This run uses the ASAP7 PDK with modified .lib files. The gates' delay, capacitance and power values were changed, so the results differ from those of the original ASAP7. The other PDK files (.lef, .gds, wire RC) are unchanged.

**src/rtl/pc_unit_if.sv**
```systemverilog
// pc_unit_if: bundles the control-stage <-> PC-unit signals.
//   master : control stage; drives the advance request, decode fields and
//            operands, and observes the PC, link value, trap and status.
//   slave  : pc_unit; the mirror image of master.
// Instruction-class codes carried on itype_i:
//   RTYPE=0 ITYPE=1 STYPE=2 BTYPE=3 UTYPE=4 LTYPE=5 HOLD=6
interface pc_unit_if;
    localparam int unsigned XLEN   = 32;
    localparam int unsigned ITYPEW = 5;

    // control stage -> pc unit
    logic              pc_readin_i;
    logic [ITYPEW-1:0] itype_i;
    logic              branch_taken_i;
    logic              jump_i;
    logic              jump_reg_i;
    logic [XLEN-1:0]   imm_i;
    logic [XLEN-1:0]   rs1_i;

    // pc unit -> control stage
    logic [XLEN-1:0]   pc_o;
    logic [XLEN-1:0]   pc_plus4_o;
    logic              trap_o;
    logic [XLEN-1:0]   trap_pc_o;
    logic              halted_o;
    logic [XLEN-1:0]   retired_o;

    modport master (
        output pc_readin_i, itype_i, branch_taken_i, jump_i, jump_reg_i,
               imm_i, rs1_i,
        input  pc_o, pc_plus4_o, trap_o, trap_pc_o, halted_o, retired_o
    );

    modport slave (
        input  pc_readin_i, itype_i, branch_taken_i, jump_i, jump_reg_i,
               imm_i, rs1_i,
        output pc_o, pc_plus4_o, trap_o, trap_pc_o, halted_o, retired_o
    );
endinterface

```
**src/rtl/pc_unit.sv**
```systemverilog
// pc_unit: program counter with edge-triggered advance, branch/jump target
// selection, misaligned-target trap and HOLD-driven halt.
// Ports:
//   clk    - single clock, all state changes on its rising edge
//   reset  - synchronous active-high reset
//   bus    - pc_unit_if.slave: advance request, decode fields, operands in;
//            pc, pc+4 link value, trap pulse/address, halted, retired out
module pc_unit #(
    parameter logic [31:0] RESET_PC = 32'h0000_0000,
    parameter logic [31:0] TRAP_VEC = 32'h0000_0100
) (
    input  logic       clk,
    input  logic       reset,
    pc_unit_if.slave   bus
);
    localparam int unsigned XLEN   = 32;
    localparam int unsigned ITYPEW = 5;

    localparam logic [ITYPEW-1:0] BTYPE = ITYPEW'(3);
    localparam logic [ITYPEW-1:0] HOLD  = ITYPEW'(6);

    typedef enum logic [1:0] {
        S_RUN  = 2'd0,
        S_TRAP = 2'd1,
        S_HALT = 2'd2
    } state_t;

    state_t            r_state;
    logic              r_req_q;
    logic [XLEN-1:0]   r_pc;
    logic              r_trap;
    logic [XLEN-1:0]   r_trap_pc;
    logic              r_halted;
    logic [XLEN-1:0]   r_retired;

    logic              w_advance;
    logic [XLEN-1:0]   w_target;
    logic              w_misaligned;

    // Rising edge of the request; req_q resets to 1 so a level held
    // through reset release is not seen as a new request.
    assign w_advance = bus.pc_readin_i & ~r_req_q;

    // Next-PC target, fixed priority JALR > JAL > taken branch > sequential.
    always_comb begin
        w_target = r_pc + XLEN'(4);
        if (bus.jump_reg_i) begin
            w_target = (bus.rs1_i + bus.imm_i) & ~XLEN'(1);
        end else if (bus.jump_i) begin
            w_target = r_pc + bus.imm_i;
        end else if ((bus.itype_i == BTYPE) && bus.branch_taken_i) begin
            w_target = r_pc + bus.imm_i;
        end
    end

    assign w_misaligned = (w_target[1:0] != 2'b00);

    // Control FSM and all architectural registers.
    always_ff @(posedge clk) begin
        if (reset) begin
            r_state   <= S_RUN;
            r_req_q   <= 1'b1;
            r_pc      <= RESET_PC;
            r_trap    <= 1'b0;
            r_trap_pc <= '0;
            r_halted  <= 1'b0;
            r_retired <= '0;
        end else begin
            r_req_q <= bus.pc_readin_i;
            unique case (r_state)
                S_RUN: begin
                    r_trap <= 1'b0;
                    if (w_advance) begin
                        // A misaligned target traps whatever the class.
                        if (w_misaligned) begin
                            r_trap_pc <= w_target;
                            r_pc      <= TRAP_VEC;
                            r_trap    <= 1'b1;
                            r_state   <= S_TRAP;
                        end else if (bus.itype_i == HOLD) begin
                            r_retired <= r_retired + XLEN'(1);
                            r_halted  <= 1'b1;
                            r_state   <= S_HALT;
                        end else begin
                            r_pc      <= w_target;
                            r_retired <= r_retired + XLEN'(1);
                        end
                    end
                end
                S_TRAP: begin
                    // Single-cycle trap window; requests here are dropped.
                    r_trap  <= 1'b0;
                    r_state <= S_RUN;
                end
                S_HALT: begin
                    r_state <= S_HALT;
                end
                default: begin
                    r_trap  <= 1'b0;
                    r_state <= S_RUN;
                end
            endcase
        end
    end

    assign bus.pc_o       = r_pc;
    assign bus.pc_plus4_o = r_pc + XLEN'(4);
    assign bus.trap_o     = r_trap;
    assign bus.trap_pc_o  = r_trap_pc;
    assign bus.halted_o   = r_halted;
    assign bus.retired_o  = r_retired;
endmodule

```
**src/flat_wrapper.sv**
```systemverilog
// flat-port wrapper written by rule: the top's interface ports become plain ports
module pc_unit_flat 
#(
    parameter logic [31:0] RESET_PC = 32'h0000_0000,
    parameter logic [31:0] TRAP_VEC = 32'h0000_0100
)
  (clk, reset, bus_pc_readin_i, bus_itype_i, bus_branch_taken_i, bus_jump_i, bus_jump_reg_i, bus_imm_i, bus_rs1_i, bus_pc_o, bus_pc_plus4_o, bus_trap_o, bus_trap_pc_o, bus_halted_o, bus_retired_o);
  pc_unit_if bus_i ();
  input  logic clk;
  input  logic reset;
  input wire logic [$bits(bus_i.pc_readin_i)-1:0] bus_pc_readin_i;
  input wire logic [$bits(bus_i.itype_i)-1:0] bus_itype_i;
  input wire logic [$bits(bus_i.branch_taken_i)-1:0] bus_branch_taken_i;
  input wire logic [$bits(bus_i.jump_i)-1:0] bus_jump_i;
  input wire logic [$bits(bus_i.jump_reg_i)-1:0] bus_jump_reg_i;
  input wire logic [$bits(bus_i.imm_i)-1:0] bus_imm_i;
  input wire logic [$bits(bus_i.rs1_i)-1:0] bus_rs1_i;
  output wire logic [$bits(bus_i.pc_o)-1:0] bus_pc_o;
  output wire logic [$bits(bus_i.pc_plus4_o)-1:0] bus_pc_plus4_o;
  output wire logic [$bits(bus_i.trap_o)-1:0] bus_trap_o;
  output wire logic [$bits(bus_i.trap_pc_o)-1:0] bus_trap_pc_o;
  output wire logic [$bits(bus_i.halted_o)-1:0] bus_halted_o;
  output wire logic [$bits(bus_i.retired_o)-1:0] bus_retired_o;
  assign bus_i.pc_readin_i = bus_pc_readin_i;
  assign bus_i.itype_i = bus_itype_i;
  assign bus_i.branch_taken_i = bus_branch_taken_i;
  assign bus_i.jump_i = bus_jump_i;
  assign bus_i.jump_reg_i = bus_jump_reg_i;
  assign bus_i.imm_i = bus_imm_i;
  assign bus_i.rs1_i = bus_rs1_i;
  assign bus_pc_o = bus_i.pc_o;
  assign bus_pc_plus4_o = bus_i.pc_plus4_o;
  assign bus_trap_o = bus_i.trap_o;
  assign bus_trap_pc_o = bus_i.trap_pc_o;
  assign bus_halted_o = bus_i.halted_o;
  assign bus_retired_o = bus_i.retired_o;
  pc_unit #(.RESET_PC(RESET_PC), .TRAP_VEC(TRAP_VEC)) u_core (.clk(clk), .reset(reset), .bus(bus_i));
endmodule
```
**config.mk**
```make
export PLATFORM = asap7
export DESIGN_NAME = pc_unit_flat
export DESIGN_NICKNAME = d
export VERILOG_FILES = /design/src/rtl/pc_unit_if.sv /design/src/rtl/pc_unit.sv /design/src/flat_wrapper.sv
export SDC_FILE = /design/constraint.sdc
export NUM_CORES = 1
export LEC_CHECK = 0
export ABC_CLOCK_PERIOD_IN_PS = 680
export BUFFER_PORTS_ARGS = -buffer_cell BUFx2_ASAP7_75t_R
export CAP_MARGIN = 20
export CORE_MARGIN = 1.5
export CORE_UTILIZATION = 30
export CORNER = WC
export CTS_CLUSTER_SIZE = 25
export DETAILED_ROUTE_END_ITERATION = 8
export PLACE_DENSITY = 0.58
export SLEW_MARGIN = 10
export SYNTH_ARGS = -nofsm -noshare
export SYNTH_HDL_FRONTEND = slang
export SYNTH_SLANG_ARGS = --single-unit
export WC_NLDM_LIB_FILES = /design/modified/asap7sc7p5t_AO_RVT_SS_nldm_211120.lib /design/modified/asap7sc7p5t_INVBUF_RVT_SS_nldm_220122.lib /design/modified/asap7sc7p5t_OA_RVT_SS_nldm_211120.lib /design/modified/asap7sc7p5t_SIMPLE_RVT_SS_nldm_211120.lib /design/modified/asap7sc7p5t_SEQ_RVT_SS_nldm_220123.lib
```
**constraint.sdc**
```tcl
# times in ps, capacitances in fF
create_clock -name clk -period 680 [get_ports clk]
set_input_delay 34 -clock clk [delete_from_list [all_inputs] [get_ports clk]]
set_output_delay 34 -clock clk [all_outputs]
set_load 2 [all_outputs]
```
**asap7_excerpts/config.mk**
```make
# Some lines of asap7/config.mk
# A value set with ?= is a default, which the design's own settings replace.
export DONT_USE_CELLS          = *x1p*_ASAP7* *xp*_ASAP7*
export DONT_USE_CELLS          += SDF* ICG*
export MIN_ROUTING_LAYER       ?= M2
export MIN_CLK_ROUTING_LAYER   ?= M4
export MAX_ROUTING_LAYER       ?= M7
```
**asap7_excerpts/tech.lef**
```lef
# Some lines of asap7/lef/asap7_tech_1x_201209.lef
LAYER M1
  TYPE ROUTING ;
  DIRECTION VERTICAL ;
  PITCH 0.036 ;
  WIDTH 0.018 ;
END M1
LAYER M2
  TYPE ROUTING ;
  DIRECTION HORIZONTAL ;
  WIDTH 0.018 ;
  PITCH 0.045 0.036 ;
END M2
LAYER M3
  TYPE ROUTING ;
  DIRECTION VERTICAL ;
  PITCH 0.036 ;
  WIDTH 0.018 ;
END M3
LAYER M4
  TYPE ROUTING ;
  DIRECTION HORIZONTAL ;
  PITCH 0.048 ;
  WIDTH 0.024 ;
END M4
LAYER M5
  TYPE ROUTING ;
  DIRECTION VERTICAL ;
  PITCH 0.048 ;
  WIDTH 0.024 ;
END M5
LAYER M6
  TYPE ROUTING ;
  DIRECTION HORIZONTAL ;
  PITCH 0.064 ;
  WIDTH 0.032 ;
END M6
LAYER M7
  TYPE ROUTING ;
  DIRECTION VERTICAL ;
  PITCH 0.064 ;
  WIDTH 0.032 ;
  TYPE ROUTING ;
  DIRECTION VERTICAL ;
END M7
# Some lines of asap7/lef/asap7sc7p5t_28_R_1x_220121a.lef
SITE asap7sc7p5t
  CLASS CORE ;
  SIZE 0.054 BY 0.270 ;
END asap7sc7p5t
```
**asap7_excerpts/setRC.tcl**
```tcl
# Some lines of asap7/setRC.tcl
# Resistance in kohm and capacitance in fF, per um of wire. Final timing uses extracted values instead.
set_layer_rc -layer M2 -resistance 4.62311E-02 -capacitance 1.84542E-01
set_layer_rc -layer M3 -resistance 3.63251E-02 -capacitance 1.53955E-01
set_layer_rc -layer M4 -resistance 2.03083E-02 -capacitance 1.89434E-01
set_layer_rc -layer M5 -resistance 1.93005E-02 -capacitance 1.71593E-01
set_layer_rc -layer M6 -resistance 1.18619E-02 -capacitance 1.76146E-01
set_layer_rc -layer M7 -resistance 1.25311E-02 -capacitance 1.47030E-01
set_wire_rc -signal -resistance 3.23151E-02 -capacitance 1.73323E-01
set_wire_rc -clock -resistance 5.13971E-02 -capacitance 1.44549E-01
```
**asap7_excerpts/modified/cells.lib**
```liberty
/* Modified .lib (not the original ASAP7 values) */
/* An excerpt, not the whole library; the values are the modified ones that the flow read. Cells:
   for some kinds of gate, the type with the most instances after synthesis of the first run. It
   also covers part of the worst setup path after layout of the first run. Delay tables are given
   for some arcs of that path, cut to the rows and columns near its slews and loads. Of an arc's
   conditions, only those that set its delay on the path are kept. The other tables are samples, cut
   to their first index points. Units and nominal conditions, the same in each file, are given once.
   Other cells, attributes and tables are omitted. */
/* /design/modified/asap7sc7p5t_AO_RVT_SS_nldm_211120.lib (modified) */
library (asap7sc7p5t_AO_RVT_SS_nldm_211120) {
  delay_model : table_lookup;
  capacitive_load_unit (1,ff);
  leakage_power_unit : "1pW";
  time_unit : "1ps";
  voltage_unit : "1V";
  input_threshold_pct_fall : 50;
  input_threshold_pct_rise : 50;
  nom_voltage : 0.63;
  output_threshold_pct_fall : 50;
  output_threshold_pct_rise : 50;
  slew_lower_threshold_pct_fall : 10;
  slew_lower_threshold_pct_rise : 10;
  slew_upper_threshold_pct_fall : 90;
  slew_upper_threshold_pct_rise : 90;
  lu_table_template (delay_template_7x7_x1) {
    variable_1 : input_net_transition;
    variable_2 : total_output_net_capacitance;
  }
  cell (AO21x1_ASAP7_75t_R) {
    area : 0.08748;
    leakage_power () {
      value : 1723.22;
    }
    pin (Y) {
      direction : output;
      function : "(A1 * A2) + (B)";
      max_capacitance : 46.08;
      timing () {
        related_pin : "A1";
        timing_sense : positive_unate;
        timing_type : combinational;
        cell_rise (delay_template_7x7_x1) {
          index_1 ("5, 10, 20");
          index_2 ("0.72, 1.44");
          values ( \
            "16.926, 20.5277", \
            "17.7921, 21.396", \
            "19.4674, 23.0477" \
          );
        }
      }
    }
    pin (A1) {
      direction : input;
      capacitance : 0.483636;
      rise_capacitance : 0.483636;
      fall_capacitance : 0.476636;
    }
    pin (A2) {
      direction : input;
      capacitance : 0.496557;
      rise_capacitance : 0.496333;
      fall_capacitance : 0.496557;
    }
    pin (B) {
      direction : input;
      capacitance : 0.497393;
      rise_capacitance : 0.493821;
      fall_capacitance : 0.497393;
    }
  }
}
/* /design/modified/asap7sc7p5t_INVBUF_RVT_SS_nldm_220122.lib (modified) */
library (asap7sc7p5t_INVBUF_RVT_SS_nldm_211120) {
  lu_table_template (delay_template_7x7_x1) {
    variable_1 : input_net_transition;
    variable_2 : total_output_net_capacitance;
  }
  cell (BUFx2_ASAP7_75t_R) {
    area : 0.0729;
    leakage_power () {
      value : 1885.9;
    }
    pin (Y) {
      direction : output;
      function : "A";
      max_capacitance : 92.16;
    }
    pin (A) {
      direction : input;
      capacitance : 0.5065;
      rise_capacitance : 0.5065;
      fall_capacitance : 0.506375;
    }
  }
  cell (BUFx3_ASAP7_75t_R) {
    area : 0.08748;
    pin (Y) {
      direction : output;
      function : "A";
      max_capacitance : 92.16;
      timing () {
        related_pin : "A";
        timing_sense : positive_unate;
        timing_type : combinational;
        cell_fall (delay_template_7x7_x1) {
          index_1 ("10, 20, 40");
          index_2 ("1.44, 2.88, 5.76");
          values ( \
            "22.2029, 25.0475, 29.7854", \
            "25.2726, 28.1201, 32.8695", \
            "31.1129, 33.9388, 38.7061" \
          );
        }
      }
    }
    pin (A) {
      direction : input;
      capacitance : 0.587707;
      rise_capacitance : 0.587656;
      fall_capacitance : 0.587707;
    }
  }
  cell (INVx1_ASAP7_75t_R) {
    area : 0.04374;
    leakage_power () {
      value : 459.653;
    }
    pin (Y) {
      direction : output;
      function : "!A";
      max_capacitance : 46.08;
      timing () {
        related_pin : "A";
        timing_sense : negative_unate;
        timing_type : combinational;
        cell_rise (delay_template_7x7_x1) {
          index_1 ("5, 10");
          index_2 ("0.72, 1.44");
          values ( \
            "11.6252, 17.1093", \
            "13.6954, 19.2174" \
          );
        }
      }
    }
    pin (A) {
      direction : input;
      capacitance : 0.538252;
      rise_capacitance : 0.538252;
      fall_capacitance : 0.537644;
    }
  }
}
/* /design/modified/asap7sc7p5t_OA_RVT_SS_nldm_211120.lib (modified) */
library (asap7sc7p5t_OA_RVT_SS_nldm_211120) {
  lu_table_template (delay_template_7x7_x1) {
    variable_1 : input_net_transition;
    variable_2 : total_output_net_capacitance;
  }
  cell (OA211x2_ASAP7_75t_R) {
    area : 0.11664;
    leakage_power () {
      value : 1414.17;
    }
    pin (Y) {
      direction : output;
      function : "(A1 * B * C) + (A2 * B * C)";
      max_capacitance : 92.16;
    }
    pin (A1) {
      direction : input;
      capacitance : 0.452518;
      rise_capacitance : 0.450054;
      fall_capacitance : 0.452518;
    }
    pin (A2) {
      direction : input;
      capacitance : 0.481403;
      rise_capacitance : 0.481403;
      fall_capacitance : 0.480953;
    }
    pin (B) {
      direction : input;
      capacitance : 0.364942;
      rise_capacitance : 0.364942;
      fall_capacitance : 0.359935;
    }
    pin (C) {
      direction : input;
      capacitance : 0.375156;
      rise_capacitance : 0.375156;
      fall_capacitance : 0.368269;
    }
  }
  cell (OAI22x1_ASAP7_75t_R) {
    area : 0.1458;
    pin (Y) {
      direction : output;
      function : "(!A1 * !A2) + (!B1 * !B2)";
      max_capacitance : 46.08;
      timing () {
        related_pin : "B1";
        timing_sense : negative_unate;
        timing_type : combinational;
        when : "(A1 * A2 * !B2)";
        cell_rise (delay_template_7x7_x1) {
          index_1 ("40, 80");
          index_2 ("0.72, 1.44");
          values ( \
            "23.7901, 28.5211", \
            "29.571, 35.284" \
          );
        }
      }
    }
    pin (A1) {
      direction : input;
      capacitance : 0.986373;
      rise_capacitance : 0.978498;
      fall_capacitance : 0.986373;
    }
    pin (A2) {
      direction : input;
      capacitance : 1.12479;
      rise_capacitance : 1.12479;
      fall_capacitance : 1.12278;
    }
    pin (B1) {
      direction : input;
      capacitance : 0.900174;
      rise_capacitance : 0.900174;
      fall_capacitance : 0.897666;
    }
    pin (B2) {
      direction : input;
      capacitance : 1.03847;
      rise_capacitance : 1.03847;
      fall_capacitance : 1.02743;
    }
  }
}
/* /design/modified/asap7sc7p5t_SIMPLE_RVT_SS_nldm_211120.lib (modified) */
library (asap7sc7p5t_SIMPLE_RVT_SS_nldm_211120) {
  lu_table_template (delay_template_7x7_x1) {
    variable_1 : input_net_transition;
    variable_2 : total_output_net_capacitance;
  }
  power_lut_template (power_template_7x7_x1) {
    variable_1 : input_transition_time;
    variable_2 : total_output_net_capacitance;
  }
  cell (AND2x2_ASAP7_75t_R) {
    area : 0.08748;
    leakage_power () {
      value : 1716.43;
    }
    pin (Y) {
      direction : output;
      function : "(A * B)";
      max_capacitance : 92.16;
      timing () {
        related_pin : "A";
        timing_sense : positive_unate;
        timing_type : combinational;
        cell_rise (delay_template_7x7_x1) {
          index_1 ("5, 10");
          index_2 ("1.44, 2.88, 5.76");
          values ( \
            "32.0147, 38.434, 49.7403", \
            "33.628, 40.0441, 51.3584" \
          );
        }
      }
      internal_power () {
        related_pin : "B";
        rise_power (power_template_7x7_x1) {
          index_1 ("5, 10, 20");
          index_2 ("1.44, 2.88");
          values ( \
            "0.168006, 0.175327", \
            "0.165952, 0.172787", \
            "0.161655, 0.167986" \
          );
        }
      }
    }
    pin (A) {
      direction : input;
      capacitance : 0.380372;
      rise_capacitance : 0.380372;
      fall_capacitance : 0.371581;
    }
    pin (B) {
      direction : input;
      capacitance : 0.41683;
      rise_capacitance : 0.416405;
      fall_capacitance : 0.41683;
    }
  }
  cell (MAJx2_ASAP7_75t_R) {
    area : 0.13122;
    leakage_power () {
      value : 1668.2;
    }
    pin (Y) {
      direction : output;
      function : "(A * B) + (A * C) + (B * C)";
      max_capacitance : 92.16;
      timing () {
        related_pin : "A";
        timing_sense : positive_unate;
        timing_type : combinational;
        cell_rise (delay_template_7x7_x1) {
          index_1 ("5, 10, 20");
          index_2 ("1.44, 2.88, 5.76");
          values ( \
            "27.5877, 32.7116, 41.5846", \
            "28.9148, 34.0244, 42.9082", \
            "31.6963, 36.7946, 45.6616" \
          );
        }
      }
    }
    pin (A) {
      direction : input;
      capacitance : 0.500292;
      rise_capacitance : 0.500035;
      fall_capacitance : 0.500292;
    }
    pin (B) {
      direction : input;
      capacitance : 0.941607;
      rise_capacitance : 0.934047;
      fall_capacitance : 0.941607;
    }
    pin (C) {
      direction : input;
      capacitance : 0.794359;
      rise_capacitance : 0.794359;
      fall_capacitance : 0.792823;
    }
  }
  cell (NAND2x1_ASAP7_75t_R) {
    area : 0.08748;
    leakage_power () {
      value : 815.92;
    }
    pin (Y) {
      direction : output;
      function : "(!A) + (!B)";
      max_capacitance : 46.08;
      timing () {
        related_pin : "A";
        timing_sense : negative_unate;
        timing_type : combinational;
        cell_rise (delay_template_7x7_x1) {
          index_1 ("5, 10, 20");
          index_2 ("0.72, 1.44");
          values ( \
            "14.0395, 18.4912", \
            "15.5816, 20.0715", \
            "18.8996, 23.3623" \
          );
        }
      }
    }
    pin (A) {
      direction : input;
      capacitance : 1.06363;
      rise_capacitance : 1.06363;
      fall_capacitance : 1.02628;
    }
    pin (B) {
      direction : input;
      capacitance : 1.06311;
      rise_capacitance : 1.063;
      fall_capacitance : 1.06311;
    }
  }
  cell (NOR2x1_ASAP7_75t_R) {
    area : 0.08748;
    leakage_power () {
      value : 933.246;
    }
    pin (Y) {
      direction : output;
      function : "(!A * !B)";
      max_capacitance : 46.08;
      timing () {
        related_pin : "A";
        timing_sense : negative_unate;
        timing_type : combinational;
        cell_fall (delay_template_7x7_x1) {
          index_1 ("10, 20, 40");
          index_2 ("0.72, 1.44");
          values ( \
            "11.1155, 14.1108", \
            "14.0987, 17.1056", \
            "19.1635, 22.9594" \
          );
        }
      }
    }
    pin (A) {
      direction : input;
      capacitance : 1.00602;
      rise_capacitance : 0.977008;
      fall_capacitance : 1.00602;
    }
    pin (B) {
      direction : input;
      capacitance : 1.02255;
      rise_capacitance : 1.02255;
      fall_capacitance : 1.02071;
    }
  }
  cell (OR2x2_ASAP7_75t_R) {
    area : 0.08748;
    leakage_power () {
      value : 2156.09;
    }
    pin (Y) {
      direction : output;
      function : "(A) + (B)";
      max_capacitance : 92.16;
    }
    pin (A) {
      direction : input;
      capacitance : 0.577101;
      rise_capacitance : 0.566864;
      fall_capacitance : 0.577101;
    }
    pin (B) {
      direction : input;
      capacitance : 0.593922;
      rise_capacitance : 0.593922;
      fall_capacitance : 0.592694;
    }
  }
  cell (OR5x1_ASAP7_75t_R) {
    area : 0.11664;
    pin (Y) {
      direction : output;
      function : "(A) + (B) + (C) + (D) + (E)";
      max_capacitance : 46.08;
      timing () {
        related_pin : "A";
        timing_sense : positive_unate;
        timing_type : combinational;
        cell_fall (delay_template_7x7_x1) {
          index_1 ("20, 40");
          index_2 ("1.44, 2.88");
          values ( \
            "69.9291, 81.4778", \
            "74.2285, 85.7578" \
          );
        }
      }
    }
    pin (A) {
      direction : input;
      capacitance : 0.589331;
      rise_capacitance : 0.589331;
      fall_capacitance : 0.586791;
    }
    pin (B) {
      direction : input;
      capacitance : 0.530382;
      rise_capacitance : 0.522774;
      fall_capacitance : 0.530382;
    }
    pin (C) {
      direction : input;
      capacitance : 0.528497;
      rise_capacitance : 0.518593;
      fall_capacitance : 0.528497;
    }
    pin (D) {
      direction : input;
      capacitance : 0.530058;
      rise_capacitance : 0.518393;
      fall_capacitance : 0.530058;
    }
    pin (E) {
      direction : input;
      capacitance : 0.575437;
      rise_capacitance : 0.562565;
      fall_capacitance : 0.575437;
    }
  }
  cell (TIELOx1_ASAP7_75t_R) {
    area : 0.04374;
    leakage_power () {
      value : 1.03679;
    }
    pin (L) {
      direction : output;
      function : "0";
    }
  }
  cell (XNOR2x2_ASAP7_75t_R) {
    area : 0.16038;
    leakage_power () {
      value : 2000.78;
    }
    pin (Y) {
      direction : output;
      function : "(A * B) + (!A * !B)";
      max_capacitance : 92.16;
      timing () {
        related_pin : "A";
        timing_sense : negative_unate;
        timing_type : combinational;
        when : "!B";
        cell_rise (delay_template_7x7_x1) {
          index_1 ("10, 20, 40");
          index_2 ("1.44, 2.88, 5.76");
          values ( \
            "40.8247, 45.5927, 54.3546", \
            "43.101, 47.8774, 56.6513", \
            "47.2419, 52.0156, 60.8022" \
          );
        }
      }
      internal_power () {
        related_pin : "B";
        when : "!A";
        rise_power (power_template_7x7_x1) {
          index_1 ("5, 10, 20");
          index_2 ("1.44, 2.88, 5.76");
          values ( \
            "0.45545, 0.461948, 0.468239", \
            "0.451283, 0.457644, 0.463958", \
            "0.447172, 0.45357, 0.459916" \
          );
        }
      }
    }
    pin (A) {
      direction : input;
      capacitance : 0.884147;
      rise_capacitance : 0.883349;
      fall_capacitance : 0.884147;
    }
    pin (B) {
      direction : input;
      capacitance : 0.841615;
      rise_capacitance : 0.841615;
      fall_capacitance : 0.758175;
    }
  }
}
/* /design/modified/asap7sc7p5t_SEQ_RVT_SS_nldm_220123.lib (modified) */
library (asap7sc7p5t_SEQ_RVT_SS_nldm_220123) {
  lu_table_template (delay_template_7x7) {
    variable_1 : input_net_transition;
    variable_2 : total_output_net_capacitance;
  }
  power_lut_template (passive_power_template_7x1) {
    variable_1 : input_transition_time;
  }
  cell (DFFHQNx1_ASAP7_75t_R) {
    area : 0.2916;
    leakage_power () {
      value : 2235.25;
    }
    pin (QN) {
      direction : output;
      function : "IQN";
      max_capacitance : 46.08;
      timing () {
        related_pin : "CLK";
        timing_sense : non_unate;
        timing_type : rising_edge;
        cell_fall (delay_template_7x7) {
          index_1 ("10, 20, 40, 80");
          index_2 ("0.72, 1.44");
          values ( \
            "72.8789, 81.4319", \
            "76.6063, 85.1593", \
            "83.6428, 92.1917", \
            "94.6013, 103.141" \
          );
        }
      }
    }
    pin (CLK) {
      direction : input;
      capacitance : 0.460037;
      rise_capacitance : 0.459964;
      fall_capacitance : 0.460037;
      internal_power () {
        when : "(!D * !QN)";
        fall_power (passive_power_template_7x1) {
          index_1 ("5, 10");
          values ( \
            "0.442276, 0.440215" \
          );
        }
      }
    }
    pin (D) {
      direction : input;
      capacitance : 0.540468;
      rise_capacitance : 0.540468;
      fall_capacitance : 0.534217;
    }
    ff (IQN,IQNN) {
      clocked_on : "CLK";
      next_state : "!D";
    }
  }
}
```
# results with the modified .lib
# --- Word-level counts from Yosys, hierarchy flattened ---
# Cells that the tools add are included.
totals:
  memories: 0
  latchBits: 0
  word_cells: 40
  ram_bits: 0
  mem_bits_ro: 0
  inputBits: 75
  output_inout_bits: 130
  reg_bits: 101
op_classes:
  n_lt_le_gt_ge: 0
  n_eq_ne: 6
  addsub: 4
  bitwise_logic: 3
  n_reduce_logical: 8
  div_mod_pow: 0
  multipliers: 0
  shift: 0
  mux: 12
op_table:
  columns: ["cell", "n"]
  rows:
  - ["two-way mux 32 bit", 5]
  - ["adder 32 bit", 2]
  - ["adder 32 x 1 -> 32 bit (second input constant)", 1]
  - ["adder 32 x 3 -> 32 bit (second input constant)", 1]
  - ["AND reduction 3 bit", 3]
  - ["two-way mux 2 bit", 3]
  - ["== test 5 x 2 -> 1 bit (second input constant)", 1]
  - ["== test 5 x 3 -> 1 bit (second input constant)", 1]
  - ["inequality test 2 x 1 -> 1 bit (second input constant)", 2]
  - ["one-hot mux 2 bit (2 select lines)", 1]
  - ["AND reduction 4 bit", 1]
  - ["inequality test 3 x 1 -> 1 bit (second input constant)", 1]
  - ["== test 2 bit (second input constant)", 1]
  - ["zero test 2 bit", 1]
  - ["two-way mux 1 bit", 2]
  - ["inverter 1 bit", 2]
  - ["one-hot mux 1 bit (2 select lines)", 1]
  - ["AND reduction 2 bit", 1]
  - ["nonzero test 2 bit", 1]
  - ["AND 1 bit", 1]
  - ["logical AND 1 bit", 1]

# --- Depth between registers and ports, before layout ---
# Gate-level depths: netlist of the first run.
logic_depth:
  ltp_word: 9
  ltp_mapped: 13
  mapped_depth_nobuf: 12

# --- Worst setup path after synthesis of the first run ---
# No wires, ideal clock.
synth_timing:
  path_kind: "reg2reg"
  startpoint: "register u_core.r_retired[3], in the netlist u_core.bus.retired_o[3]"
  endpoint: "register u_core.r_retired[31], in the netlist u_core.bus.retired_o[31]"
  path_stages_with_launch: 10
  setup_ps: 30.6
  setup_slack_ps: -86.8
  t_required_ps: 649.4
  arrival_time_ps: 736.2
  period_less_slack_ps: 766.8
  path_buffers: 0
  path_cell_list: "DFFHQNx1 -> OR4x1 -> OR4x1 -> OR5x1 -> OR5x1 -> OR4x1 -> OR4x1 -> OR3x1 -> OR4x1 -> NAND2x1"
synth_between:
  elab_chain_cells: 1
synth_lines:
  columns: ["element", "line", "source"]
  rows:
  - ["start: declaration", "pc_unit.sv:34", "logic [XLEN-1:0] r_retired;"]
  - ["start signal: assignment", "pc_unit.sv:81", "r_retired <= r_retired + XLEN'(1);"]
  - ["start signal: assignment", "pc_unit.sv:86", "r_retired <= r_retired + XLEN'(1);"]
  - ["adder 32 x 1 -> 32 bit", "pc_unit.sv:81, pc_unit.sv:86", null]
# No other way between the ends.
# A chain may end at the register's enable or synchronous reset.

# --- Worst setup path in the final report of the first run ---
layout_timing:
  startpoint: "register u_core.r_pc[4], in the netlist u_core.bus.pc_o[4]"
  endpoint: "register u_core.r_pc[25], in the netlist u_core.bus.pc_o[25]"
layout_between:
  elab_chain_cells: 6
  word_cells_on_any_way: 7
  cone_classes: "2 x add/sub; 5 x mux"
layout_lines:
  columns: ["element", "line", "source"]
  rows:
  - ["start: declaration", "pc_unit.sv:30", "logic [XLEN-1:0] r_pc;"]
  - ["start signal: assignment", "pc_unit.sv:85", "r_pc <= w_target;"]
  - ["adder 32 x 3 -> 32 bit or adder 32 bit (tied branches)", "pc_unit.sv:46, pc_unit.sv:50, pc_unit.sv:52", null]
  - ["two-way mux 32 bit", "pc_unit.sv:51", "end else if ((bus.itype_i == BTYPE) && bus.branch_taken_i) begin"]
  - ["two-way mux 32 bit *", "pc_unit.sv:49", "end else if (bus.jump_i) begin"]
  - ["two-way mux 32 bit *", "pc_unit.sv:47", "if (bus.jump_reg_i) begin"]
  - ["two-way mux 32 bit *", "pc_unit.sv:80", "end else if (bus.itype_i == HOLD) begin"]
  - ["two-way mux 32 bit *", "pc_unit.sv:75", "if (w_misaligned) begin"]
# Every way passes the cells marked *; elsewhere a longest branch is shown, timed or not. The select of a mux whose other input is x is not followed.

# --- Cells and area after synthesis of the first run, for the excerpt's cell types ---
synth_cell_usage:
  columns: ["cell_type", "n", "area_um2"]
  rows:
  - ["AND2x2", 154, 13.472]
  - ["INVx1", 118, 5.161]
  - ["DFFHQNx1", 99, 28.868]
  - ["XNOR2x2", 99, 15.878]
  - ["BUFx2", 85, 6.196]
  - ["AO21x1", 73, 6.386]
  - ["OR2x2", 52, 4.549]
  - ["MAJx2", 47, 6.167]
  - ["NAND2x1", 41, 3.587]
  - ["NOR2x1", 40, 3.499]
  - ["OA211x2", 37, 4.316]
  - ["OAI22x1", 21, 3.062]
  - ["OR5x1", 9, 1.050]
  - ["TIELOx1", 1, 0.044]
  - ["types not in the excerpt (23)", 348, 42.326]
  - ["total", 1224, 144.561]

# --- Worst setup path after layout of the first run, arc by arc ---
# Loads are pin plus wire capacitance. Wire resistance can move a delay away from a plain table lookup.
layout_launch:
  path_kind: "reg2reg"
  launch_clock_arrival_ps: 67.1
layout_path_arcs:
  columns: ["cell_type", "arc", "edges", "wire_delay_in_ps", "input_slew_ps", "output_load_fF", "cell_delay_ps"]
  rows:
  - ["DFFHQNx1", "CLK->QN", "rise->fall", 0.0, 25.6, 1.43, 87.0]
  - ["OR5x1", "C->Y", "fall->fall", 0.1, 40.9, 1.42, 82.9]
  - ["OR5x1", "A->Y", "fall->fall", 0.2, 34.9, 2.46, 81.1]
  - ["OR4x1", "D->Y", "fall->fall", 0.6, 47.1, 2.44, 79.3]
  - ["BUFx2", "A->Y", "fall->fall", 0.6, 42.5, 0.75, 32.3]
  - ["BUFx3", "A->Y", "fall->fall", 0.0, 10.2, 2.34, 23.9]
  - ["OR2x2", "A->Y", "fall->fall", 0.3, 13.1, 2.58, 43.0]
  - ["OR3x1", "A->Y", "fall->fall", 0.2, 26.2, 1.35, 51.2]
  - ["OR2x2", "B->Y", "fall->fall", 0.1, 27.5, 1.02, 40.8]
  - ["XNOR2x2", "A->Y", "fall->rise", 0.1, 17.8, 1.82, 43.8]
  - ["NOR2x1", "A->Y", "rise->fall", 0.2, 22.2, 0.78, 14.9]
  - ["OR4x1", "A->Y", "fall->fall", 0.1, 29.9, 2.45, 70.0]
  - ["OAI22x1", "B1->Y", "fall->rise", 0.4, 42.3, 0.70, 23.9]
layout_capture:
  arrival_time_ps: 744.1
  t_required_ps: 721.0
  setup_slack_ps: -23.1

# results with the modified .lib
==> flow_metrics.py, run 1 <==
metrics = {
    "floorplanning": {
        "core_um2": 474,
        "die_h_um": 25.0,
        "dieWidth_um": 25.0,
        "num_rows": 80,
        "initial_core_util": 0.305,
        "dieArea_um2": 623,
        "ios": 205,
    },
    "cts": {
        "insertion_delay_ps": 67,
        "cts_buffer_depth": 2,
        "cts_inserted_buffers": 9,
        "cts_tree": "done",
        "clkSlewWorstSetupHoldPaths_ps": 26,
        "htreeDepth": 3,
        "cts_sinks": 99,
        "ctsHoldBuffers": 0,
        "cts_root_buf": "BUFx8",
    },
    "route": {
        "routedWlPerCell_um": 2.60,
        "via_per_inst": 7.41,
        "wl_m4_um": 459,
        "num_vias": 11814,
        "wl_m3_um": 1850,
        "m2_length_um": 1680,
        "wl_um": 4140,
        "drt_pass1_iterations": 4,
        "drc_errors": 0,
        "drt-initial-drc-count": 239,
        "drt.antenna.violating_nets": 0,
    },
    "timing": {
        "slew_headroom": 0.249,
        "setup_violations": 9,
        "final-max-slew-violation-count": 0,
        "tightest_slew_ps": 240,
        "hold_viol": 0,
        "finalCritPeriodShare": 1.03,
        "max_freq_mhz": 1420,
        "skew_ps": 4.86,
        "rsz0062_at_grt": "true",
        "whs_ps": 4.91,
        "fin_crit_ps": 703,
        "fin_ws_ps": -23.1,
    },
    "grt": {
        "grt_max_degree": 57,
        "track_usage": 0.0774,
        "overflow": 0,
        "grt_pass1_wl_um": 6040,
        "grt_pass1_vias": 10501,
    },
    "synth": {
        "yosysTopAreaCell": "DFFHQNx1",
        "ys_warn_count": 1,
        "synthCells": 1224,
        "synth.avg_cell_area_um2": 0.118,
        "ys_seq_elements": 99,
        "synth_top_area_share": 0.200,
        "ys.flop_type": "DFFHQNx1",
        "netlist_area_um2": 145,
        "ys_seq_area_frac": 0.200,
        "synthArstFlopShare": 0,
        "yosysMostFrequentCell": "AND2x2",
        "yosys-top-cells-count": "AND2x2 (154), INVx1 (118), DFFHQNx1 (99), XNOR2x2 (99), BUFx2 (85)",
        "synth_cell_type_count": 37,
        "synth.top_cells.by_area": "DFFHQNx1 (20%), XNOR2x2 (11%), AND2x2 (9.3%)",
    },
    "pwr": {
        "power_w": 0.000406,
        "p_leak_nw": 1860,
        "irDropWorstVdd_mv": 1.31,
        "p_per_area_nw_per_um2": 2430,
    },
    "worst_setup_path": {
        "crit_cells": 12,
        "crit_path_max_incr_delay_ps": 87,
        "cp_max_fo": 3,
        "timing.rr.end": "u_core.bus.pc_o[25]$_SDFFE_PP0P_",
        "worstPathArrival_ps": 744,
        "rr_startpoint": "u_core.bus.pc_o[4]$_SDFFE_PP0P_",
        "reg2reg_depth": 12,
        "worst-path-buf-inv": 2,
        "path_class": "reg2reg",
        "path_cells": "OR5x1 -> OR5x1 -> OR4x1 -> BUFx2 -> BUFx3 -> OR2x2 -> OR3x1 -> OR2x2 -> XNOR2x2 -> NOR2x1 -> OR4x1 -> OAI22x1",
        "ff2ff_setup_slack_ps": -23,
        "slowest_stage": "DFFHQNx1",
        "critPathCaptureType": "flip-flop",
        "cp-start-kind": "flip-flop",
        "crit_required_ps": 721,
        "crit_family": "simple AND/OR/NAND/NOR gates",
    },
    "finish": {
        "finalInstanceArea_um2": 167,
        "fin_util": 0.352,
        "final_nets": 1506,
        "syn_to_final_growth_pct": 15.5,
        "drive_gt1_frac": 0.535,
        "antenna_cells": 0,
    },
    "hold_path": {
        "holdPathStages": 2,
        "min_to": "u_core.r_req_q$_SDFF_PP1_",
        "hold_class": "in2reg",
        "hp-start": "bus_pc_readin_i",
    },
    "placed_design": {
        "place_area_um2": 162,
        "gp_congestion": 0.588,
        "hpwl_um": 3500,
        "place.port_buffers": 200,
    },
    "run_status": {
        "violations": "negative setup slack",
        "status": "finished, violations left",
    },
    "job": {
        "cap_violations": 0,
    },
}
## placed cells by master (no fill, tap or decap), types with 5 or more instances in the layout
cell,n
OA21x2,26
AND3x1,52
AND4x1,14
OR5x1,9
OR4x1,17
DFFHQNx1,99
NAND2x1,41
AOI21x1,18
INVx1,116
AND2x2,151
OAI22x1,21
BUFx2,268
MAJx2,47
OAI21x1,34
AO21x1,73
NOR3x1,6
XOR2x2,42
AO22x1,16
OA211x2,37
AO221x1,16
OR3x1,49
AOI211x1,11
BUFx3,5
NOR2x1,40
AO32x1,20
AO31x2,6
BUFx8,9
OR2x2,52
XNOR2x2,99
## flip-flops by register name, indices dropped and copies added, names as in the netlist
register              count
u_core.bus.halted_o       1
u_core.bus.trap_pc_o     32
u_core.bus.retired_o     32
u_core.bus.pc_o          30
u_core.r_state            2
u_core.r_req_q            1
u_core.bus.trap_o         1
## per-stage QoR
step | worst slack (ps) | TNS (ps) | instances
6_report | -23.1 | -135 | 1595
5_1_grt | -34.6 | -280 | 1595
4_1_cts | -24.4 | -73.8 | 1589
3_5_place_dp | -4.65 | -4.65 | 1561
3_3_place_gp | 1.67 | 0 | 1561
2_1_floorplan | -74.0 | -659 | 1227
## layout make-up
| type | instances | area (µm²) |
|---|---|---|
| clock buffer | 10 | 2.01 |
| clock inverter | 6 | 1.05 |
| fill | 2387 | 307 |
| inverter | 118 | 5.19 |
| multi-input combinational | 921 | 104 |
| sequential | 99 | 28.9 |
| tap | 160 | 4.67 |
| tie | 4 | 0.175 |
| timing repair buffer | 277 | 20.5 |
## cells by family after synthesis
kind of cell | share of synthesized area
and+or+nand+nor | 0.275
other | 0.000303
buffers and inverters | 0.0786
xor gates and xnor gates | 0.156
AOI/OAI and AO/OA | 0.246
adders and majority gates | 0.0441
DFF | 0.200
## what timing repair did
action	CTS	global route
setup buffers	12	6
endpoints found under the setup margin	6	13
pin swaps	10	9
endpoints found under the hold margin	0	0
resized for setup	4	6
## power breakdown
group / leakage (nW) / internal [W] / switching (W) / total [W]
logic: 1630 / 0.0000820 / 0.0000703 / 0.000154
registers: 179 / 0.000138 / 0.00000271 / 0.000141
clock network: 46.4 / 0.0000587 / 0.0000529 / 0.000112
total: 1860 / 0.000279 / 0.000126 / 0.000406
## how the worst max path moves through the flow
stage	from	endpoint	slack [ps]
final	u_core.bus.pc_o[4]$_SDFFE_PP0P_	u_core.bus.pc_o[25]$_SDFFE_PP0P_	-23
after global routing	u_core.bus.pc_o[6]$_SDFFE_PP0P_	bus_pc_plus4_o[31]	-35
after CTS	u_core.bus.pc_o[3]$_SDFFE_PP0P_	bus_pc_plus4_o[31]	-24
after detailed placement	u_core.bus.retired_o[4]$_SDFFE_PP0P_	u_core.bus.retired_o[31]$_SDFFE_PP0P_	-5
after global placement	u_core.bus.retired_o[3]$_SDFFE_PP0P_	u_core.bus.retired_o[31]$_SDFFE_PP0P_	2
after floorplan	u_core.bus.retired_o[3]$_SDFFE_PP0P_	u_core.bus.retired_o[31]$_SDFFE_PP0P_	-74
## routing by layer
layer / share of wire / GRT usage
M2: 0.41 / 0.182
M3: 0.45 / 0.146
M4: 0.11 / 0.0309
M5: 0.037 / 0.0195
M6: 0 / 0
M7: 0 / 0
Power figures use the tool's default switching activity.
==> inputs of run 2 (changes only) <==
ABC_CLOCK_PERIOD_IN_PS = 700   (was 680)
PLACE_DENSITY = 0.56   (was 0.58)
clock period = 700 ps   (was 680 ps; I/O delays follow)
# results with the modified .lib
==> run 2 against run 1 <==
- the flow still finishes with violations (negative setup slack)
- clock-buffer cell count up 1
- combinational power down 3%
- via count up 0.29%
- global-route usage about the same
- routed wire length up 0.58%
- non-clock buffer count down 21
- largest power group unchanged
==> flow_metrics.py, run 2 (synthesized netlist as in run 1, its figures left out) <==
metrics = {
    "run_status": {
        "status": "finished, violations left",
        "violations": "negative setup slack",
    },
    "cts": {
        "cts_tree": "done",
        "insertion_delay_ps": 68,
        "clkSlewWorstSetupHoldPaths_ps": 26,
        "cts_buffer_depth": 2,
        "cts_inserted_buffers": 9,
        "ctsHoldBuffers": 0,
        "cts_root_buf": "BUFx8",
        "htreeDepth": 3,
        "cts_sinks": 99,
    },
    "grt": {
        "overflow": 0,
        "track_usage": 0.0778,
        "grt_pass1_vias": 10459,
        "grt_max_degree": 57,
        "grt_pass1_wl_um": 6030,
    },
    "timing": {
        "final-max-slew-violation-count": 0,
        "max_freq_mhz": 1430,
        "skew_ps": 5.33,
        "finalCritPeriodShare": 1.00,
        "tightest_slew_ps": 243,
        "slew_headroom": 0.241,
        "setup_violations": 1,
        "fin_crit_ps": 700,
        "hold_viol": 0,
        "fin_ws_ps": -0.352,
        "rsz0062_at_grt": "true",
    },
    "worst_setup_path": {
        "path_cells": "OR5x1 -> OR5x1 -> OR4x1 -> OR4x1 -> OR2x2 -> OR3x1 -> NOR2x1 -> XNOR2x2 -> BUFx6f",
        "crit_path_max_incr_delay_ps": 88,
        "critPathCaptureType": "primary output",
        "crit_path_start": "u_core.bus.pc_o[3]$_SDFFE_PP0P_",
        "cp_max_fo": 2,
        "path_class": "reg2out",
        "crit_required_ps": 665,
        "rr_startpoint": "u_core.bus.pc_o[3]$_SDFFE_PP0P_",
        "slowest_stage": "OR5x1",
        "worstPathArrival_ps": 665,
        "cp-start-kind": "flip-flop",
    },
    "hold_path": {
        "hp-start": "bus_pc_readin_i",
        "hold_class": "in2reg",
    },
    "finish": {
        "final_cell_mix": "BUFx2 (252), AND2x2 (153), INVx1 (116)",
        "antenna_cells": 0,
        "final_common_cell": "BUFx2",
        "drive_gt1_frac": 0.528,
        "syn_to_final_growth_pct": 14.4,
        "final_nets": 1485,
    },
    "floorplanning": {
        "initial_core_util": 0.305,
        "dieWidth_um": 25.0,
        "ios": 205,
        "core_um2": 474,
        "die_h_um": 25.0,
        "dieArea_um2": 623,
        "num_rows": 80,
    },
    "pwr": {
        "power_w": 0.000395,
        "p_per_area_nw_per_um2": 2390,
        "p_leak_nw": 1820,
        "irDropWorstVdd_mv": 1.15,
    },
    "placed_design": {
        "place.port_buffers": 200,
        "hpwl_um": 3510,
        "dp_slack_ps": 15.1,
        "gp_congestion": 0.602,
    },
    "route": {
        "m2_length_um": 1690,
        "num_vias": 11848,
        "drc_errors": 0,
        "drt_pass1_iterations": 4,
        "via_per_inst": 7.53,
        "wl_m4_um": 453,
        "drt-initial-drc-count": 202,
        "routedWlPerCell_um": 2.65,
        "wl_m3_um": 1860,
        "drt.antenna.violating_nets": 0,
        "wl_um": 4170,
    },
    "job": {
        "cap_violations": 0,
    },
}
run 2: area by class of cell:
cell class                 instances  area, µm²
clock buffer                      11       2.08
clock inverter                     5       1.15
fill                            2353        308
inverter                         118       5.19
multi-input combinational        921        104
sequential                        99       28.9
tap                              160       4.67
tie                                4      0.175
timing repair buffer             256       18.9
run 2: power by group:
part / switching [W] / internal (W) / total [W]
Sequential: 0.00000269 / 0.000134 / 0.000137
Clock: 0.0000508 / 0.0000580 / 0.000109
Combinational: 0.0000687 / 0.0000792 / 0.000150
run 2: repair_timing:
item | CTS | global route
setup endpoints to repair | 3 | 7
gates resized for setup | 4 | 3
pin swaps | 7 | 3
setup buffers | 8 | 2
gates cloned | 0 | 0
run 2: worst paths after layout:
kind / cells past startpoint / slack [ps] / end
max reg2reg: 11 / 12 / u_core.bus.pc_o[25]$_SDFFE_PP0P_
min reg2reg: 2 / 87 / u_core.bus.trap_pc_o[0]$_SDFFE_PP0P_
min: 2 / 5 / u_core.r_req_q$_SDFF_PP1_
max: 9 / -0.4 / bus_pc_plus4_o[31]
run 2: worst max-delay path: cells and delay by family (launching register included):
family | cells | cell delay, ps
xor+xnor | 1 | 54
simple gates | 7 | 432
buf+inv | 1 | 23
flops | 1 | 86
run 2: per-layer routing:
metal  global-route usage  vias up
M2                  0.182     6429
M6                      0        0
M5                 0.0220        2
M3                  0.146      704
M4                 0.0307      148
M1                      -     4565
M7                      0        -
run 2: through the flow:
stage          area (µm²)  std cells   util  hold slack, ps  TNS [ps]
2_1_floorplan         145       1227      -            52.6      -398
3_3_place_gp          161       1548  0.340            78.8         0
3_5_place_dp          161       1548  0.340            79.2         0
4_1_cts               165       1572  0.349            1.88     -10.1
5_1_grt               165       1574  0.349           0.615     -31.9
6_report              165       1574  0.349            4.58    -0.352
==> inputs of run 3 (changes only) <==
--- a/config.mk
+++ b/config.mk
@@ -7,6 +7,6 @@
 export LEC_CHECK = 0
-export ABC_CLOCK_PERIOD_IN_PS = 700
+export ABC_CLOCK_PERIOD_IN_PS = 900
 export BUFFER_PORTS_ARGS = -buffer_cell BUFx2_ASAP7_75t_R
 export CAP_MARGIN = 20
-export CORE_MARGIN = 1.5
+export CORE_MARGIN = 1
 export CORE_UTILIZATION = 30
==> constraint.sdc (replaced) <==
# times in ps, capacitances in fF
create_clock -name clk -period 900 [get_ports clk]
set_input_delay 45 -clock clk [delete_from_list [all_inputs] [get_ports clk]]
set_output_delay 45 -clock clk [all_outputs]
set_load 1 [all_outputs]
# results with the modified .lib
==> run 3 against run 2 <==
- hold slack gained 13 ps
- clock power shrank 34%
- flip-flop and latch count is the same
- cell count shrank 3.1%
- the flow now finishes without violations
- critical path depth is the same
- critical path type unchanged
- largest power group unchanged
- non-clock buffer count shrank 49
- largest cell class unchanged
==> flow_metrics.py, run 3 (synthesized netlist as in run 1, its figures left out) <==
metrics = {
    "run_status": {
        "status": "finished, final reports clean",
    },
    "finish": {
        "final_common_cell": "BUFx2",
        "fin_cells": 1525,
        "drive_gt1_frac": 0.511,
        "antenna_cells": 0,
        "final_cell_mix": "BUFx2 (206), AND2x2 (154), INVx1 (116)",
        "syn_to_final_growth_pct": 11.0,
        "final_nets": 1436,
    },
    "route": {
        "routedWlPerCell_um": 2.63,
        "via_per_inst": 7.47,
        "wl_um": 4020,
        "num_vias": 11397,
        "drt.antenna.violating_nets": 0,
        "drt-initial-drc-count": 209,
        "drt_pass1_iterations": 4,
        "drc_errors": 0,
    },
    "job": {
        "cap_violations": 0,
    },
    "worst_setup_path": {
        "rr_startpoint": "u_core.bus.retired_o[8]$_SDFFE_PP0P_",
        "path_class": "reg2out",
        "crit_required_ps": 855,
        "cp_max_fo": 7,
        "reg2reg_depth": 9,
        "ff2ff_setup_slack_ps": 97,
        "worstPathArrival_ps": 802,
        "critPathCaptureType": "primary output",
        "crit_path_start": "u_core.bus.pc_o[6]$_SDFFE_PP0P_",
        "timing.rr.end": "u_core.bus.retired_o[31]$_SDFFE_PP0P_",
        "cp-start-kind": "flip-flop",
        "crit_end": "bus_pc_plus4_o[31]",
    },
    "hold_path": {
        "hold_class": "in2reg",
    },
    "floorplanning": {
        "dieArea_um2": 574,
        "num_rows": 81,
        "core_um2": 479,
        "dieWidth_um": 24.0,
        "initial_core_util": 0.301,
        "die_h_um": 24.0,
        "ios": 205,
    },
    "cts": {
        "cts_tree": "done",
        "insertion_delay_ps": 67,
        "htreeDepth": 3,
        "ctsHoldBuffers": 0,
        "cts_setup_buffers": 0,
        "cts_inserted_buffers": 9,
        "clkSlewWorstSetupHoldPaths_ps": 25,
        "cts_resized": 0,
        "cts_sinks": 99,
        "cts_root_buf": "BUFx8",
        "cts_buffer_depth": 2,
    },
    "placed_design": {
        "place.port_buffers": 200,
        "hpwl_um": 3350,
        "placed_cells": 1511,
        "gp_congestion": 0.613,
    },
    "grt": {
        "grt_pass1_wl_um": 5920,
        "overflow": 0,
        "grt_max_degree": 58,
        "grt_pass1_vias": 10379,
        "track_usage": 0.0820,
    },
    "timing": {
        "fin_crit_ps": 847,
        "tightest_slew_ps": 263,
        "fin_setup_tns_ps": 0,
        "finalCritPeriodShare": 0.941,
        "final-max-slew-violation-count": 0,
        "max_freq_mhz": 1180,
        "rsz0062_at_grt": "false",
        "skew_ps": 5.00,
        "slew_headroom": 0.178,
        "hold_viol": 0,
        "setup_violations": 0,
        "whs_ps": 17.4,
    },
    "pwr": {
        "p_leak_nw": 1720,
        "p_per_area_nw_per_um2": 1820,
        "irDropWorstVdd_mv": 0.990,
    },
}
## run 3: worst min path at each step
stage | to | cells after the start | startpoint
2_1_floorplan | u_core.r_req_q$_SDFF_PP1_ | 1 | bus_pc_readin_i
3_3_place_gp | u_core.bus.retired_o[12]$_SDFFE_PP0P_ | 1 | u_core.bus.retired_o[12]$_SDFFE_PP0P_
3_5_place_dp | u_core.bus.trap_pc_o[0]$_SDFFE_PP0P_ | 2 | u_core.bus.trap_pc_o[0]$_SDFFE_PP0P_
4_1_cts | u_core.r_req_q$_SDFF_PP1_ | 2 | bus_pc_readin_i
5_1_grt | u_core.r_req_q$_SDFF_PP1_ | 2 | bus_pc_readin_i
6_report | u_core.r_req_q$_SDFF_PP1_ | 2 | bus_pc_readin_i
## run 3: final cells by class
class	count	area (µm²)
inverter	118	5.21
multi-input combinational	921	104
timing repair buffer	207	15.1
fill	2428	319
sequential	99	28.9
clock inverter	4	0.394
tie	4	0.175
tap	162	4.72
clock buffer	10	1.69
## run 3: where the power goes
part	switching, W	leakage, nW	internal (W)
combinational	0.0000510	1510	0.0000605
sequential	0.00000269	179	0.000104
clock	0.0000372	36.0	0.0000348
## run 3: worst max-delay path, cell delays in order (launching register included)
cell      delay [ps]
DFFHQNx1         112
OR5x1            109
OR5x1            123
OR4x1            101
OR4x1             79
OR2x2             49
OR3x1             60
NOR2x1            18
XNOR2x2           52
BUFx2             26
## run 3: through the flow
step	setup slack [ps]	total power (W)	util	area [µm²]
after floorplan	133	0.000202	-	145
after global placement	102	0.000223	0.330	158
after detailed placement	94.0	0.000223	0.330	158
after CTS	54.4	0.000293	0.335	160
after global routing	38.5	0.000301	0.335	160
final	53.5	0.000292	0.335	160
## run 3: per-layer routing
metal | track usage | wire, µm | vias up
M1 | - | - | 4465
M2 | 0.194 | 1660 | 6141
M3 | 0.156 | 1820 | 656
M4 | 0.0265 | 391 | 135
M5 | 0.0247 | 146 | 0
M6 | 0 | 0 | 0
M7 | 0 | 0 | -
